===== config.mk =====
export PLATFORM = ihp-sg13g2
export DESIGN_NAME = imem_responder
export DESIGN_NICKNAME = d
export VERILOG_FILES = /design/src/rtl/imem_responder.sv
export SDC_FILE = /design/constraint.sdc
export NUM_CORES = 1
export LEC_CHECK = 0
export BUFFER_PORTS_ARGS = -buffer_cell sg13g2_buf_2
export CELL_PAD_IN_SITES_DETAIL_PLACEMENT = 1
export CELL_PAD_IN_SITES_GLOBAL_PLACEMENT = 2
export CORE_MARGIN = 22
export CORE_UTILIZATION = 44
export CTS_CLUSTER_DIAMETER = 50
export DETAILED_ROUTE_END_ITERATION = 8
export HOLD_SLACK_MARGIN = 0.1
export PLACE_DENSITY_LB_ADDON = 0.1
export SLEW_MARGIN = 20
export SYNTH_ARGS = -nofsm -noshare
export SYNTH_HDL_FRONTEND = slang
export SYNTH_SLANG_ARGS = --single-unit

===== constraint.sdc =====
create_clock -name clk -period 1.8 [get_ports clk]
set_clock_uncertainty 0.2 [all_clocks]
set_input_delay 0.09 -clock clk [delete_from_list [all_inputs] [get_ports clk]]
set_output_delay 0.09 -clock clk [all_outputs]
set_load 0.01 [all_outputs]

===== src/rtl/imem_responder.sv =====
// imem_responder: instruction-fetch responder backed by a small direct-mapped
// line buffer. Hits respond one cycle after acceptance. A miss issues one
// 4-beat x 64-bit burst, installs the line, then responds.
//
// Optional build macro: IMEM_CRITICAL_WORD_EN. When it is defined, a miss
// responds the cycle after the beat holding the requested word arrives.
// When it is undefined, a miss responds only after the whole line is filled.
//
// Ports:
//   clk, rst          clock; synchronous active-low reset (rst==0 resets)
//   imem_addr/rmask   fetch request (valid when rmask != 0)
//   flush             branch redirect; blocks accept, cancels pending resp
//   imem_rdata/resp   one-cycle response pulse with the instruction word
//   bmem_addr/read    line-aligned burst request, held until bmem_ready
//   bmem_ready        burst request accept
//   bmem_rdata/rvalid returned beats, in order 0..3, possibly with gaps
module imem_responder #(
  parameter int unsigned NUM_LINES  = 4,
  parameter int unsigned LINE_BEATS = 4
) (
  input  logic        clk,
  input  logic        rst,
  input  logic [31:0] imem_addr,
  input  logic [3:0]  imem_rmask,
  input  logic        flush,
  output logic [31:0] imem_rdata,
  output logic        imem_resp,
  output logic [31:0] bmem_addr,
  output logic        bmem_read,
  input  logic        bmem_ready,
  input  logic [63:0] bmem_rdata,
  input  logic        bmem_rvalid
);
  localparam int unsigned IDX_W  = $clog2(NUM_LINES);
  localparam int unsigned TAG_W  = 32 - 5 - IDX_W;
  localparam int unsigned BEAT_W = 64;
  localparam int unsigned WORD_W = 32;
  localparam int unsigned CNT_W  = $clog2(LINE_BEATS);

  typedef enum logic [1:0] {IDLE, MISS_REQ, MISS_FILL, MISS_RESP} state_e;

  state_e               state_q, state_d;
  logic [31:0]          addr_q, addr_d;
  logic [CNT_W-1:0]     cnt_q, cnt_d;
  logic                 cancel_q, cancel_d;
  logic                 resp_q, resp_d;
  logic [WORD_W-1:0]    rdata_q, rdata_d;
  logic                 bread_q, bread_d;
  logic [31:0]          baddr_q, baddr_d;
  logic [NUM_LINES-1:0] valid_q, valid_d;
  logic                 fill_we;
  logic                 install;

  logic [BEAT_W-1:0] line_data_q [NUM_LINES][LINE_BEATS];
  logic [TAG_W-1:0]  line_tag_q  [NUM_LINES];

  // Field split of the incoming and the captured address
  logic [IDX_W-1:0]  req_idx, cap_idx;
  logic [TAG_W-1:0]  req_tag, cap_tag;
  logic [CNT_W-1:0]  req_beat, cap_beat;
  logic              req_half, cap_half;
  logic              req_hit;
  logic [BEAT_W-1:0] req_line_beat;
  logic [WORD_W-1:0] req_word;

  assign req_idx  = imem_addr[5 +: IDX_W];
  assign req_tag  = imem_addr[31 -: TAG_W];
  assign req_beat = imem_addr[4:3];
  assign req_half = imem_addr[2];
  assign cap_idx  = addr_q[5 +: IDX_W];
  assign cap_tag  = addr_q[31 -: TAG_W];
  assign cap_beat = addr_q[4:3];
  assign cap_half = addr_q[2];

  assign req_hit       = valid_q[req_idx] && (line_tag_q[req_idx] == req_tag);
  assign req_line_beat = line_data_q[req_idx][req_beat];
  assign req_word      = req_half ? req_line_beat[63:32] : req_line_beat[31:0];

`ifndef IMEM_CRITICAL_WORD_EN
  logic [BEAT_W-1:0] cap_line_beat;
  logic [WORD_W-1:0] cap_word;
  assign cap_line_beat = line_data_q[cap_idx][cap_beat];
  assign cap_word      = cap_half ? cap_line_beat[63:32] : cap_line_beat[31:0];
`endif

  // Byte-offset bits are don't-care for word fetches
  logic unused_addr_bits;
  assign unused_addr_bits = ^{imem_addr[1:0], addr_q[1:0]};

  // Next-state and output logic
  always_comb begin
    state_d  = state_q;
    addr_d   = addr_q;
    cnt_d    = cnt_q;
    cancel_d = cancel_q | flush;
    resp_d   = 1'b0;
    rdata_d  = rdata_q;
    bread_d  = bread_q;
    baddr_d  = baddr_q;
    valid_d  = valid_q;
    fill_we  = 1'b0;
    install  = 1'b0;
    case (state_q)
      IDLE: begin
        if ((imem_rmask != 4'b0000) && !flush) begin
          addr_d   = imem_addr;
          cancel_d = 1'b0;
          if (req_hit) begin
            resp_d  = 1'b1;
            rdata_d = req_word;
          end else begin
            state_d = MISS_REQ;
            bread_d = 1'b1;
            baddr_d = {imem_addr[31:5], 5'b00000};
          end
        end
      end
      MISS_REQ: begin
        if (bmem_ready) begin
          bread_d = 1'b0;
          cnt_d   = '0;
          state_d = MISS_FILL;
        end
      end
      MISS_FILL: begin
        if (bmem_rvalid) begin
          fill_we = 1'b1;
          cnt_d   = cnt_q + CNT_W'(1);
`ifdef IMEM_CRITICAL_WORD_EN
          // Forward the requested word straight from its beat
          if ((cnt_q == cap_beat) && !cancel_q && !flush) begin
            resp_d  = 1'b1;
            rdata_d = cap_half ? bmem_rdata[63:32] : bmem_rdata[31:0];
          end
`endif
          if (cnt_q == CNT_W'(LINE_BEATS - 1)) begin
            install          = 1'b1;
            valid_d[cap_idx] = 1'b1;
            cnt_d            = '0;
            state_d          = MISS_RESP;
          end
        end
      end
      MISS_RESP: begin
`ifndef IMEM_CRITICAL_WORD_EN
        if (!cancel_q && !flush) begin
          resp_d  = 1'b1;
          rdata_d = cap_word;
        end
`endif
        cancel_d = 1'b0;
        state_d  = IDLE;
      end
      default: state_d = IDLE;
    endcase
  end

  // Control state and registered outputs
  always_ff @(posedge clk) begin
    if (!rst) begin
      state_q  <= IDLE;
      addr_q   <= '0;
      cnt_q    <= '0;
      cancel_q <= 1'b0;
      resp_q   <= 1'b0;
      rdata_q  <= '0;
      bread_q  <= 1'b0;
      baddr_q  <= '0;
      valid_q  <= '0;
    end else begin
      state_q  <= state_d;
      addr_q   <= addr_d;
      cnt_q    <= cnt_d;
      cancel_q <= cancel_d;
      resp_q   <= resp_d;
      rdata_q  <= rdata_d;
      bread_q  <= bread_d;
      baddr_q  <= baddr_d;
      valid_q  <= valid_d;
    end
  end

  // Line data and tags; validity alone decides whether an entry is usable
  always_ff @(posedge clk) begin
    if (rst && fill_we) line_data_q[cap_idx][cnt_q] <= bmem_rdata;
    if (rst && install) line_tag_q[cap_idx] <= cap_tag;
  end

  assign imem_resp  = resp_q;
  assign imem_rdata = rdata_q;
  assign bmem_read  = bread_q;
  assign bmem_addr  = baddr_q;

endmodule


# ---- Yosys cells after proc, flatten, opt, wreduce, memory -nomap -nowiden
# Memory sizes are Yosys's and may differ from the RTL's. A register that Yosys moved wholly into a read port is not among the register bits.
# Cells that the tools add are included.
dict set report word_totals {
  regBits 102
  latchBits 0
  ramBits 1124
  romBits 0
  input_bits 105
  output_inout_bits 66
  n_memories 2
}
# memory words width rd rd_clocked_by_memory_dff wr line
set memory_table {}
lappend memory_table {line_data_q 4 256 2 1 1 54} ;# logic [BEAT_W-1:0] line_data_q [NUM_LINES][LINE_BEATS];
lappend memory_table {line_tag_q 4 25 1 0 1 55} ;# logic [TAG_W-1:0] line_tag_q [NUM_LINES];
dict set report op_classes {
  addsub 1
  mul 0
  div_mod_pow 0
  n_lt_le_gt_ge 7
  eq_ne 12
  n_shift 0
  muxes 49
  n_bitwise 6
  n_reduce_logical 21
}
# operator n
set ops {}
lappend ops {{2-to-1 mux 64 bit} 5}
lappend ops {{binary-select mux 64 bit (select 2 bit)} 2}
lappend ops {{2-to-1 mux 256 bit} 1}
lappend ops {{2-to-1 mux 32 bit} 5}
lappend ops {{demux 64 bit (select 2 bit)} 1}
lappend ops {{one-hot mux 32 bit (2 select lines)} 1}
lappend ops {{equality test 25 bit} 1}
lappend ops {{2-to-1 mux 2 bit} 10}
lappend ops {{2-to-1 mux 1 bit} 17}
lappend ops {{inequality test 2 bit (second input constant)} 7}
lappend ops {{greater-or-equal comparator 3 bit (second input constant)} 3}
lappend ops {{inverter 2 -> 3 bit} 3}
lappend ops {{AND reduction 3 bit} 3}
lappend ops {{one-hot mux 2 bit (4 select lines)} 1}
lappend ops {{AND reduction 4 bit} 2}
lappend ops {{logical AND 1 bit} 7}
lappend ops {{equality test 2 bit (second input constant)} 3}
lappend ops {{less-than comparator 2 x 3 -> 1 bit (second input constant)} 2}
lappend ops {{one-hot mux 1 bit (2 select lines)} 3}
lappend ops {{nonzero test 2 bit} 3}
lappend ops {{AND reduction 5 bit} 1}
lappend ops {{OR 4 bit} 1}
lappend ops {{one-hot mux 2 bit (2 select lines)} 1}
lappend ops {{nonzero test 4 bit} 1}
lappend ops {{other kinds (11)} 12}

# ---- Depth between registers and ports, before layout
# Gate-level depths: netlist of the first run.
dict set report logic_depth {
  depth_word 8
  depth_mapped 12
  ltp_nobuf 8
}

# ---- Worst setup path after synthesis of the first run
# Ideal clock, no wire load.
dict set report synth_timing {
  path_kind {flip-flop to flip-flop}
  start {reg addr_q[3]}
  end {reg rdata_q[10] (netlist: imem_rdata[10])}
  setup_time_ps 122
  arrival_time_ps 1468
  required_ps 1478
  setup_slack_ps 10
  path_stages_with_launch 9
  path_buffers 3
  synth_period_minus_slack_ps 1790
  path_cell_list {dfrbpq_1 buf_2 buf_2 buf_1 mux4_1 mux4_1 a22oi_1 a21oi_1 mux2_1}
}
dict set report synth_via {
  elab_chain_cells 7
}
# item line
set synth_lines {}
lappend synth_lines {{start: declaration} 43} ;# logic [31:0] addr_q, addr_d;
lappend synth_lines {{start signal: assignment} 172} ;# addr_q <= addr_d;
lappend synth_lines {{inverter 2 -> 3 bit (implied by the code)} 82} ;# assign cap_line_beat = line_data_q[cap_idx][cap_beat];
lappend synth_lines {{binary-select mux 64 bit (select 2 bit)} 82}
lappend synth_lines {{2-to-1 mux 64 bit (implied by the code) (2 in a row)} 82}
lappend synth_lines {{2-to-1 mux 32 bit} 83} ;# assign cap_word = cap_half ? cap_line_beat[63:32] : cap_line_beat[31:0];
lappend synth_lines {{2-to-1 mux 32 bit} 146} ;# if (!cancel_q && !flush) begin
lappend synth_lines {{one-hot mux 32 bit (2 select lines)} 103} ;# case (state_q)
lappend synth_lines {{end signal: assignment} 176} ;# rdata_q <= rdata_d;
lappend synth_lines {{end: declaration} 47} ;# logic [WORD_W-1:0] rdata_q, rdata_d;
# No other way between the ends. The select of a mux whose other input is x is not followed.
# A chain may end at the register's enable or synchronous reset.

# ---- Worst setup path after layout of the first run
dict set report layout_timing {
  start {mem line_tag_q[3][1] (netlist name)}
  end {reg rdata_q[25] (netlist: imem_rdata[25])}
}
dict set report layout_via {
  elab_chain_cells 5
}
# item line
set layout_lines {}
lappend layout_lines {{start: declaration} 55}
lappend layout_lines {{memory read (4 x 25 bit)} n/a}
lappend layout_lines {{equality test 25 bit} 75} ;# assign req_hit = valid_q[req_idx] && (line_tag_q[req_idx] == req_tag);
lappend layout_lines {{logical AND 1 bit} 75}
lappend layout_lines {{inequality test 2 bit (no line)} n/a}
lappend layout_lines {{AND reduction 4 bit (no line)} n/a}
# No other way between the ends.

==> results of run 1 <==
[stage by stage]
stage,area (µm²),setup WS (ns),TNS (ns)
finish,157000,-0.433,-24.43
global route,157000,-0.613,-48.41
CTS,155000,-0.445,-24.76
detailed placement,136000,-0.645,-104.74
floorplan,126000,0.00993,0
global placement,136000,-0.720,-98.52
[timing repair]
action                                 4_1_cts  5_1_grt
cloned                                       0        0
endpoints found under the hold margin     1129        3
gates resized for setup                     34      150
hold buffers                               198        2
setup buffers                               11       45
setup endpoints to repair                 1066      770
pin swaps                                    7       24
[area by class of cell]
type                    instances  area share, %
diodes                          3         0.0104
clock buffers                 331           9.01
clock inverters               112          0.545
inverters                      16         0.0567
multi-input cells            2409           32.8
flip-flops and latches       1226           38.3
tie cells                    1231           5.70
repair buffers               1376           13.5
[worst reg2reg max path, delay by kind of cell, from the launching register on]
kind | cells | stage delay (ns)
buffers and inverters | 5 | 0.64
AND/OR/NAND/NOR | 4 | 0.60
multiplexers | 2 | 0.32
flip-flops | 1 | 0.18
AO/OA/AOI/OAI | 1 | 0.11
XOR/XNOR | 1 | 0.08
[cell usage in the layout, fill, tap and decap left out, types with 77 or more instances in the layout]
master and n:
buf_4 79, buf_1 452, nand2_1 79, mux2_1 1238, dlygate4sd3_1 200, nand2b_1 77, buf_16 419, buf_8 248
mux4_1 625, tiehi 1226, dfrbpq_1 1221, buf_2 309
[power by group through the flow]
| stage | clock, mW | combinational, mW | sequential, mW |
|---|---|---|---|
| 2_1_floorplan | 0 | 4.26 | 38.5 |
| 3_3_place_gp | 0 | 5.57 | 38.7 |
| 3_5_place_dp | 0 | 5.61 | 38.7 |
| 4_1_cts | 36.3 | 5.94 | 38.4 |
| 5_1_grt | 37.6 | 6.39 | 38.5 |
| 6_report | 36.2 | 6.03 | 38.4 |
[kinds of logic (layout without fill, tap and decap cells)]
kind of cell	after synthesis	count (layout)	synth area share, %
compound gates	184	184	1.56
xor+xnor	22	22	0.274
buf+inv	528	1835	4.57
flops	1226	1226	51.4
mux	1863	1863	39.6
other cells	2	1234	0.0124
simple gates	340	340	2.51
[sequential cells by signal, indices dropped and copies added, names as in the netlist, named ones only]
| signal | flops |
|---|---|
| valid_q | 4 |
| state_q | 2 |
| line_data_q | 1024 |
| bmem_read | 1 |
| bmem_addr | 27 |
| addr_q | 30 |
| line_tag_q | 100 |
| imem_resp | 1 |
| cancel_q | 1 |
| imem_rdata | 32 |
| cnt_q | 2 |
[path summary, 6_finish.rpt]
| path | end | slack (ns) | cells past startpoint | start |
|---|---|---|---|---|
| worst max-delay path | imem_rdata[25] | -0.43 | 13 | line_tag_q[3][1] |
| worst min-delay path | bmem_addr[16] | 0.1 | 2 | bmem_addr[16] |
| worst max register to register | imem_rdata[25] | -0.43 | 13 | line_tag_q[3][1] |
| worst min register to register | bmem_addr[16] | 0.1 | 2 | bmem_addr[16] |
[per-layer routing]
layer | routed length, µm | track usage, %
Metal5 | 43 | 0
Metal4 | 2840 | 0.0741
Metal3 | 131000 | 19.6
Metal2 | 148000 | 27.0
==> impl_metrics.json, run 1 <==
{
  "synthCells": 4165,
  "vias": 41207,
  "drtIter0Drc": 1635,
  "setup_viol": 152,
  "p_total_mw": 80.6,
  "min_period_ns": 2.23,
  "dpl.cell_count": 6005,
  "viasPerCell": 6.15,
  "cts.htree.levels": 5,
  "hp-class": "flip-flop to flip-flop",
  "drv_cap": 0,
  "timing.final.crit_share_pct": 124,
  "synthesis.area_um2": 117000,
  "grt-ovfl-total": 0,
  "outcome": "finished, violations left",
  "p_int_mw": 67.1,
  "slew_viol_final": 0,
  "multi_input_area_um2": 51500,
  "synth_area_leader_cell": "dfrbpq_1",
  "drt-total-wl_mm": 282,
  "ys.flop_type": "dfrbpq_1",
  "grt_antenna_before_repair": 9,
  "drc": 0,
  "synth-seq-cells": 1226,
  "cts_buffers": 266,
  "place_congestion": 0.485,
  "synth.most_common_cell": "mux2_1",
  "path_class": "flip-flop to flip-flop",
  "p_comb_share_pct": 7.5,
  "yosysTopAreaCellShare_pct": 51.4,
  "fillers": 14198,
  "p_seq_share_pct": 47.7,
  "power_switching_mw": 13.5,
  "switching_share_pct": 16.8,
  "place_hpwl_mm": 210,
  "slowest_delay_ns": 0.30,
  "p_leak_nw": 7650,
  "worstPathArrival_ns": 2.37,
  "initial_utilization_pct": 44.1,
  "finish.utilization_pct": 59.2,
  "cp_top_family": "buffers and inverters",
  "numClockSinks": 1226,
  "ios": 171,
  "io_buffers": 163,
  "violations": "max-fanout violations, negative setup slack",
  "fanout_violations": 1,
  "die-area_um2": 313000,
  "cts_tree": "built",
  "grt_max_degree": 17,
  "drive_gt1_share_pct": 17.4,
  "path_cells": "mux4_1 > xnor2_1 > nand4_1 > buf_4 > nor4_2 > nand4_1 > buf_1 > nor2_2 > a22oi_1 > buf_8 > buf_1 > buf_8 > mux2_1",
  "crit_path_start_kind": "flip-flop",
  "dr.pass1.iters": 5,
  "core-area_um2": 265000,
  "cts_buffer_depth": 4,
  "worstPathRequired_ns": 1.94,
  "clkTransAtPathRegs_ns": 0.02,
  "power_per_cell_area_nw_per_um2": 514,
  "die_w_um": 559,
  "cp-end-kind": "flip-flop",
  "synth.distinct_cells": 33,
  "timing.final.ws_setup_ns": -0.433,
  "regArea_um2": 60100,
  "area_growth_pct": 34.3,
  "postSynthAreaPerCell_um2": 28.0,
  "grt_pass1_vias": 45953,
  "finalHoldViolCount": 0,
  "crit_buf_inv": 5,
  "clockPowerShare_pct": 44.9,
  "n_tap_cell": 0,
  "rows": 136,
  "irDropWorstVdd_mv": 20.1,
  "rsz0062_at_grt": "yes",
  "fmax_ghz": 0.448,
  "fp.dieH_um": 559,
  "insertion_delay_ns": 0.45,
  "slew_headroom_pct": 83.8,
  "critPathSlowestCell": "nand4_1",
  "grt_pass1_wl_mm": 405,
  "nNetsFinal": 6631,
  "wl_per_cell_um": 42.1,
  "groute.usage.overall_pct": 11.5,
  "hold_slack_ns": 0.0958,
  "synthTopCellsByArea": "dfrbpq_1 (51%), mux4_1 (20%), mux2_1 (19%)",
  "worstPathMaxFanout": 8,
  "synthTopCellsByCount": "mux2_1 (1238), dfrbpq_1 (1226), mux4_1 (625), buf_1 (260), buf_2 (140)",
  "cts-root-buf": "buf_16",
  "ys_warn_count": 1,
  "fin_cells": 6704,
  "tightest_slew_ns": 0.406,
  "yosysSeqAreaShare_pct": 51.4,
  "ant_nets": 0
}
Power figures use the tool's default switching activity.
==> inputs of run 2 (changes only) <==
--- a/config.mk
+++ b/config.mk
@@ -10,9 +10,10 @@
 export CELL_PAD_IN_SITES_GLOBAL_PLACEMENT = 2
 export CORE_MARGIN = 22
 export CORE_UTILIZATION = 44
-export CTS_CLUSTER_DIAMETER = 50
+export CTS_CLUSTER_DIAMETER = 30
 export DETAILED_ROUTE_END_ITERATION = 8
 export HOLD_SLACK_MARGIN = 0.1
+export MAX_ROUTING_LAYER = Metal4
 export PLACE_DENSITY_LB_ADDON = 0.1
 export SLEW_MARGIN = 20
 export SYNTH_ARGS = -nofsm -noshare
==> constraint.sdc (replaced) <==
create_clock -name clk -period 1.8 [get_ports clk]
set_clock_uncertainty 0.2 [all_clocks]
set_input_delay 0.09 -clock clk [delete_from_list [all_inputs] [get_ports clk]]
set_output_delay 0.09 -clock clk [all_outputs]
set_load 0.005 [all_outputs]
==> impl_metrics.json, run 2 (synthesis gave the netlist of run 1 again) <==
{
  "outcome": "finished, violations left",
  "violations": "max-fanout violations, negative setup slack",
  "largest_register_ffs": 1024,
  "power_switching_mw": 17.3,
  "ff2ff_path_depth": 13,
  "n_tap_cell": 0,
  "worstPathRequired_ns": 1.94,
  "groute.usage.overall_pct": 16.2,
  "path_class": "flip-flop to flip-flop",
  "top_register": "line_data_q",
  "p_seq_share_pct": 37.6,
  "wl_per_cell_um": 41.1,
  "fillers": 13714,
  "finish.utilization_pct": 62.9,
  "place_hpwl_mm": 210,
  "cts_buffers": 473,
  "grt_pass1_vias": 47671,
  "ant_nets": 0,
  "slowest_delay_ns": 0.29,
  "die_w_um": 559,
  "crit_path_start_kind": "flip-flop",
  "insertion_delay_ns": 0.46,
  "drc": 0,
  "rsz0062_at_grt": "yes",
  "io_buffers": 163,
  "cp.depth": 13,
  "hp-class": "primary input to flip-flop",
  "finalHoldViolCount": 0,
  "min_period_ns": 2.24,
  "slew_viol_final": 0,
  "drtIter0Drc": 1637,
  "power_per_cell_area_nw_per_um2": 615,
  "cp_top_family": "simple AND/OR/NAND/NOR gates",
  "rows": 136,
  "cts.htree.levels": 6,
  "timing.final.crit_share_pct": 124,
  "setup_viol": 267,
  "drv_cap": 0,
  "initial_utilization_pct": 44.1,
  "die-area_um2": 313000,
  "dr.pass1.iters": 5,
  "p_comb_share_pct": 5.9,
  "cts_buffer_depth": 4,
  "tns_ns": -30.89,
  "mostFrequentLayoutCell": "mux2_1",
  "p_leak_nw": 7250,
  "worstPathArrival_ns": 2.38,
  "path_cells": "mux4_1 > xnor2_1 > nand4_1 > buf_4 > nor4_2 > nand4_1 > buf_2 > o21ai_1 > buf_8 > buf_16 > buf_1 > mux2_1 > and2_1",
  "grt_max_degree": 17,
  "place_congestion": 0.598,
  "critical_path.endpoint": "bmem_addr[28]",
  "grt_antenna_before_repair": 8,
  "switching_share_pct": 16.9,
  "fmax_ghz": 0.447,
  "ios": 171,
  "p_int_mw": 85.1,
  "area_growth_pct": 42.6,
  "critPathLaunch": "line_tag_q[2][1]",
  "viasPerCell": 6.02,
  "critPathSlowestCell": "nand4_1",
  "tightest_slew_ns": 0.407,
  "nNetsFinal": 6829,
  "reg2reg_slack_ns": -0.44,
  "core-area_um2": 265000,
  "cp-end-kind": "flip-flop",
  "fanout_violations": 1,
  "timing.rr.end": "bmem_addr[28]",
  "clockPowerShare_pct": 56.5,
  "clkTransAtPathRegs_ns": 0.02,
  "drt-total-wl_mm": 289,
  "fin_cells": 7034,
  "cts-root-buf": "buf_16",
  "grt_pass1_wl_mm": 418,
  "crit_buf_inv": 5,
  "worstPathMaxFanout": 8,
  "dpl.cell_count": 6005,
  "cts_tree": "built",
  "regArea_um2": 60100,
  "irDropWorstVdd_mv": 12.1,
  "p_total_mw": 102,
  "timing.final.ws_setup_ns": -0.439,
  "min_from": "imem_addr[15]",
  "dpl_worst_slack_ns": -0.645,
  "fp.dieH_um": 559,
  "drive_gt1_share_pct": 20.2,
  "cpMostUsedCell": "nand4_1",
  "vias": 42312,
  "multi_input_area_um2": 51400,
  "numClockSinks": 1226,
  "slew_headroom_pct": 83.8,
  "final_cell_mix": "mux2_1 (1238), tiehi (1226), dfrbpq_1 (1223), mux4_1 (625), buf_16 (606)",
  "reg2reg_from": "line_tag_q[2][1]",
  "grt-ovfl-total": 0
}
run 2: area by class of cell:
cell class / instances / area share [%]
Antenna cell: 3 / 0.00981
Clock buffer: 561 / 14.5
Inverter: 16 / 0.0534
Sequential cell: 1226 / 36.1
Clock inverter: 221 / 0.885
Multi-Input combinational cell: 2409 / 30.9
Timing Repair Buffer: 1367 / 12.2
Tie cell: 1231 / 5.37
run 2: routing by layer:
| metal | vias to the layer above | GRT usage (%) | wire length, µm |
|---|---|---|---|
| Metal1 | 21780 | - | - |
| Metal2 | 20175 | 28.2 | 154000 |
| Metal3 | 357 | 19.6 | 132000 |
| Metal4 | 0 | 0.140 | 3330 |
| Metal5 | - | - | 0 |
run 2: power groups by stage:
stage | clock network (mW) | logic (mW) | registers [mW]
after floorplan | 0 | 4.26 | 38.5
after global placement | 0 | 5.56 | 38.7
after detailed placement | 0 | 5.60 | 38.7
after CTS | 58.0 | 5.95 | 38.5
after global routing | 59.5 | 6.38 | 38.6
final | 57.9 | 6.02 | 38.5
run 2: stage by stage:
| step | area [µm²] | hold WS, ns |
|---|---|---|
| after floorplan | 126000 | -0.00424 |
| after global placement | 136000 | 0.0869 |
| after detailed placement | 136000 | 0.0899 |
| after CTS | 165000 | -0.453 |
| after global routing | 166000 | -0.0815 |
| final | 166000 | 0.0551 |
run 2: worst reg2reg max path: cells and delay by family, from the launching register on:
kind	cells	stage delay, ns
AOI/OAI and AO/OA	1	0.13
xor gates and xnor gates	1	0.08
buffers and inverters	5	0.56
DFF	1	0.19
muxes	2	0.35
and+or+nand+nor	4	0.60
run 2: worst min-delay path by stage:
stage | endpoint | slack, ns | cells after the start
after floorplan | addr_q[10] | -0.004 | 2
after global placement | line_data_q[0][74] | 0.09 | 2
after detailed placement | line_data_q[2][47] | 0.09 | 2
after CTS | addr_q[15] | -0.45 | 3
after global routing | addr_q[15] | -0.08 | 4
final | addr_q[15] | 0.06 | 4
run 2: timing repair:
| action | CTS | global route |
|---|---|---|
| hold buffers | 202 | 4 |
| setup endpoints to repair | 1013 | 664 |
| gates resized for setup | 29 | 81 |
| hold endpoints to repair | 1129 | 12 |
| pin swaps | 3 | 13 |
| setup buffers | 8 | 32 |
==> inputs of run 3 (changes only) <==
--- a/config.mk
+++ b/config.mk
@@ -14,7 +14,7 @@
 export DETAILED_ROUTE_END_ITERATION = 8
 export HOLD_SLACK_MARGIN = 0.1
 export MAX_ROUTING_LAYER = Metal4
-export PLACE_DENSITY_LB_ADDON = 0.1
+export PLACE_DENSITY = 0.82
 export SLEW_MARGIN = 20
 export SYNTH_ARGS = -nofsm -noshare
 export SYNTH_HDL_FRONTEND = slang
==> constraint.sdc (replaced) <==
create_clock -name clk -period 1.8 [get_ports clk]
set_clock_uncertainty 0.2 [all_clocks]
set_input_delay 0.09 -clock clk [delete_from_list [all_inputs] [get_ports clk]]
set_output_delay 0.09 -clock clk [all_outputs]
set_load 0.1 [all_outputs]
==> impl_metrics.json, run 3 (synthesis gave the netlist of run 1 again) <==
{
  "drtIter0Drc": 2281,
  "largest_register_ffs": 1024,
  "drive_gt1_share_pct": 19.4,
  "cp-end-kind": "flip-flop",
  "fillers": 13973,
  "cts_tree": "built",
  "place_area_um2": 134000,
  "wl_per_cell_um": 42.0,
  "outcome": "finished, violations left",
  "mostFrequentLayoutCell": "mux2_1",
  "rsz0062_at_grt": "yes",
  "timing.final.ws_setup_ns": -0.542,
  "nNetsFinal": 6769,
  "regArea_um2": 60100,
  "top_register": "line_data_q",
  "worstPathRequired_ns": 1.94,
  "insertion_delay_ns": 0.45,
  "final_cell_mix": "mux2_1 (1238), tiehi (1226), dfrbpq_1 (1221), mux4_1 (625), buf_16 (510)",
  "irDropWorstVdd_mv": 15.6,
  "hold_slack_ns": 0.0959,
  "core-area_um2": 265000,
  "power_per_cell_area_nw_per_um2": 612,
  "ant_nets": 0,
  "violations": "max-fanout violations, negative setup slack",
  "min_period_ns": 2.34,
  "grt_pass1_vias": 47605,
  "io_buffers": 163,
  "clkTransAtPathRegs_ns": 0.02,
  "setup_viol": 95,
  "power_switching_mw": 17.1,
  "clockPowerShare_pct": 55.0,
  "fp.dieH_um": 559,
  "grt_max_degree": 17,
  "fin_area_um2": 162000,
  "crit_path_start_kind": "flip-flop",
  "die-area_um2": 313000,
  "die_w_um": 559,
  "critPathLaunch": "line_tag_q[3][24]",
  "fmax_ghz": 0.427,
  "reg2reg_from": "line_tag_q[3][24]",
  "cts_buffer_depth": 4,
  "n_tap_cell": 0,
  "cts_buffers": 464,
  "worstPathMaxFanout": 5,
  "dpl.cell_count": 5967,
  "cts.htree.levels": 6,
  "fanout_violations": 1,
  "numClockSinks": 1226,
  "p_int_mw": 82.1,
  "vias": 42912,
  "p_seq_share_pct": 38.8,
  "tns_ns": -39.22,
  "grt_pass1_wl_mm": 422,
  "hp-class": "flip-flop to flip-flop",
  "p_comb_share_pct": 6.2,
  "fin_cells": 6949,
  "path_class": "flip-flop to flip-flop",
  "drt-total-wl_mm": 292,
  "slew_viol_final": 0,
  "dpl_worst_slack_ns": -0.741,
  "multi_input_area_um2": 51500,
  "ios": 171,
  "viasPerCell": 6.18,
  "min_from": "bmem_addr[16]",
  "finalHoldViolCount": 0,
  "p_total_mw": 99.3,
  "groute.usage.overall_pct": 16.3,
  "initial_utilization_pct": 44.1,
  "tightest_slew_ns": 0.430,
  "cts-root-buf": "buf_16",
  "timing.final.crit_share_pct": 130,
  "slew_headroom_pct": 82.8,
  "place_hpwl_mm": 204,
  "area_growth_pct": 39.0,
  "drc": 0,
  "p_leak_nw": 7350,
  "finish.utilization_pct": 61.3,
  "grt-ovfl-total": 0,
  "drv_cap": 0,
  "rows": 136,
  "worstPathArrival_ns": 2.48,
  "switching_share_pct": 17.3,
  "grt_antenna_before_repair": 9,
  "place_congestion": 0.598,
  "dr.pass1.iters": 5
}
## run 3: cell count changes in the layout (fill, tap and decap cells not counted), moves of 3 or more
cell / previous run / this run
buf_1: 449 / 461
buf_16: 606 / 510
buf_2: 319 / 301
buf_4: 83 / 94
buf_8: 265 / 269
dlygate4sd3_1: 206 / 203
inv_1: 119 / 107
inv_2: 102 / 120
## run 3: area by class of cell
type	count	area share, %
flip-flops and latches	1226	37.0
inverters	16	0.0548
diodes	4	0.0134
clock inverters	225	0.934
tie cells	1231	5.50
clock buffers	522	13.9
multi-input cells	2409	31.7
repair buffers	1316	10.9
## run 3: worst paths after layout
path / end / slack (ns) / depth (start not counted)
worst max-delay path: imem_rdata[17] / -0.54 / 15
worst min-delay path: bmem_addr[16] / 0.1 / 2
worst max register to register: imem_rdata[17] / -0.54 / 15
worst min register to register: bmem_addr[16] / 0.1 / 2
## run 3: timing repair
item / CTS / global route
pin swaps: 11 / 11
endpoints found under the hold margin: 1143 / 6
resized for setup: 51 / 56
setup buffers: 15 / 15
gates cloned: 0 / 0
hold buffers: 202 / 3
setup endpoints to repair: 862 / 672
## run 3: per-layer routing
layer,global-route usage [%],wire [µm],vias up
Metal5,-,0,-
Metal4,0.245,6130,0
Metal3,18.9,128000,632
Metal2,29.3,157000,20675
Metal1,-,-,21605
## run 3: power groups by stage
stage                     Clock (mW)  Combinational, mW  Sequential (mW)
after floorplan                    0               4.28             38.7
after global placement             0               5.66             38.7
after detailed placement           0               5.69             38.7
after CTS                       54.6               6.08             38.5
after global routing            56.1               6.53             38.6
final                           54.6               6.20             38.5
## run 3: worst max-delay path: stages (launching register included)
cell and delay (ns):
dfrbpq_2 0.18, mux4_1 0.22, xnor2_1 0.08, nand4_1 0.26
buf_4 0.15, nor4_2 0.13, nand4_1 0.15, buf_2 0.12
buf_1 0.09, nor2_2 0.08, a22oi_1 0.09, buf_4 0.12
buf_16 0.09, buf_16 0.08, buf_16 0.07, mux2_1 0.12
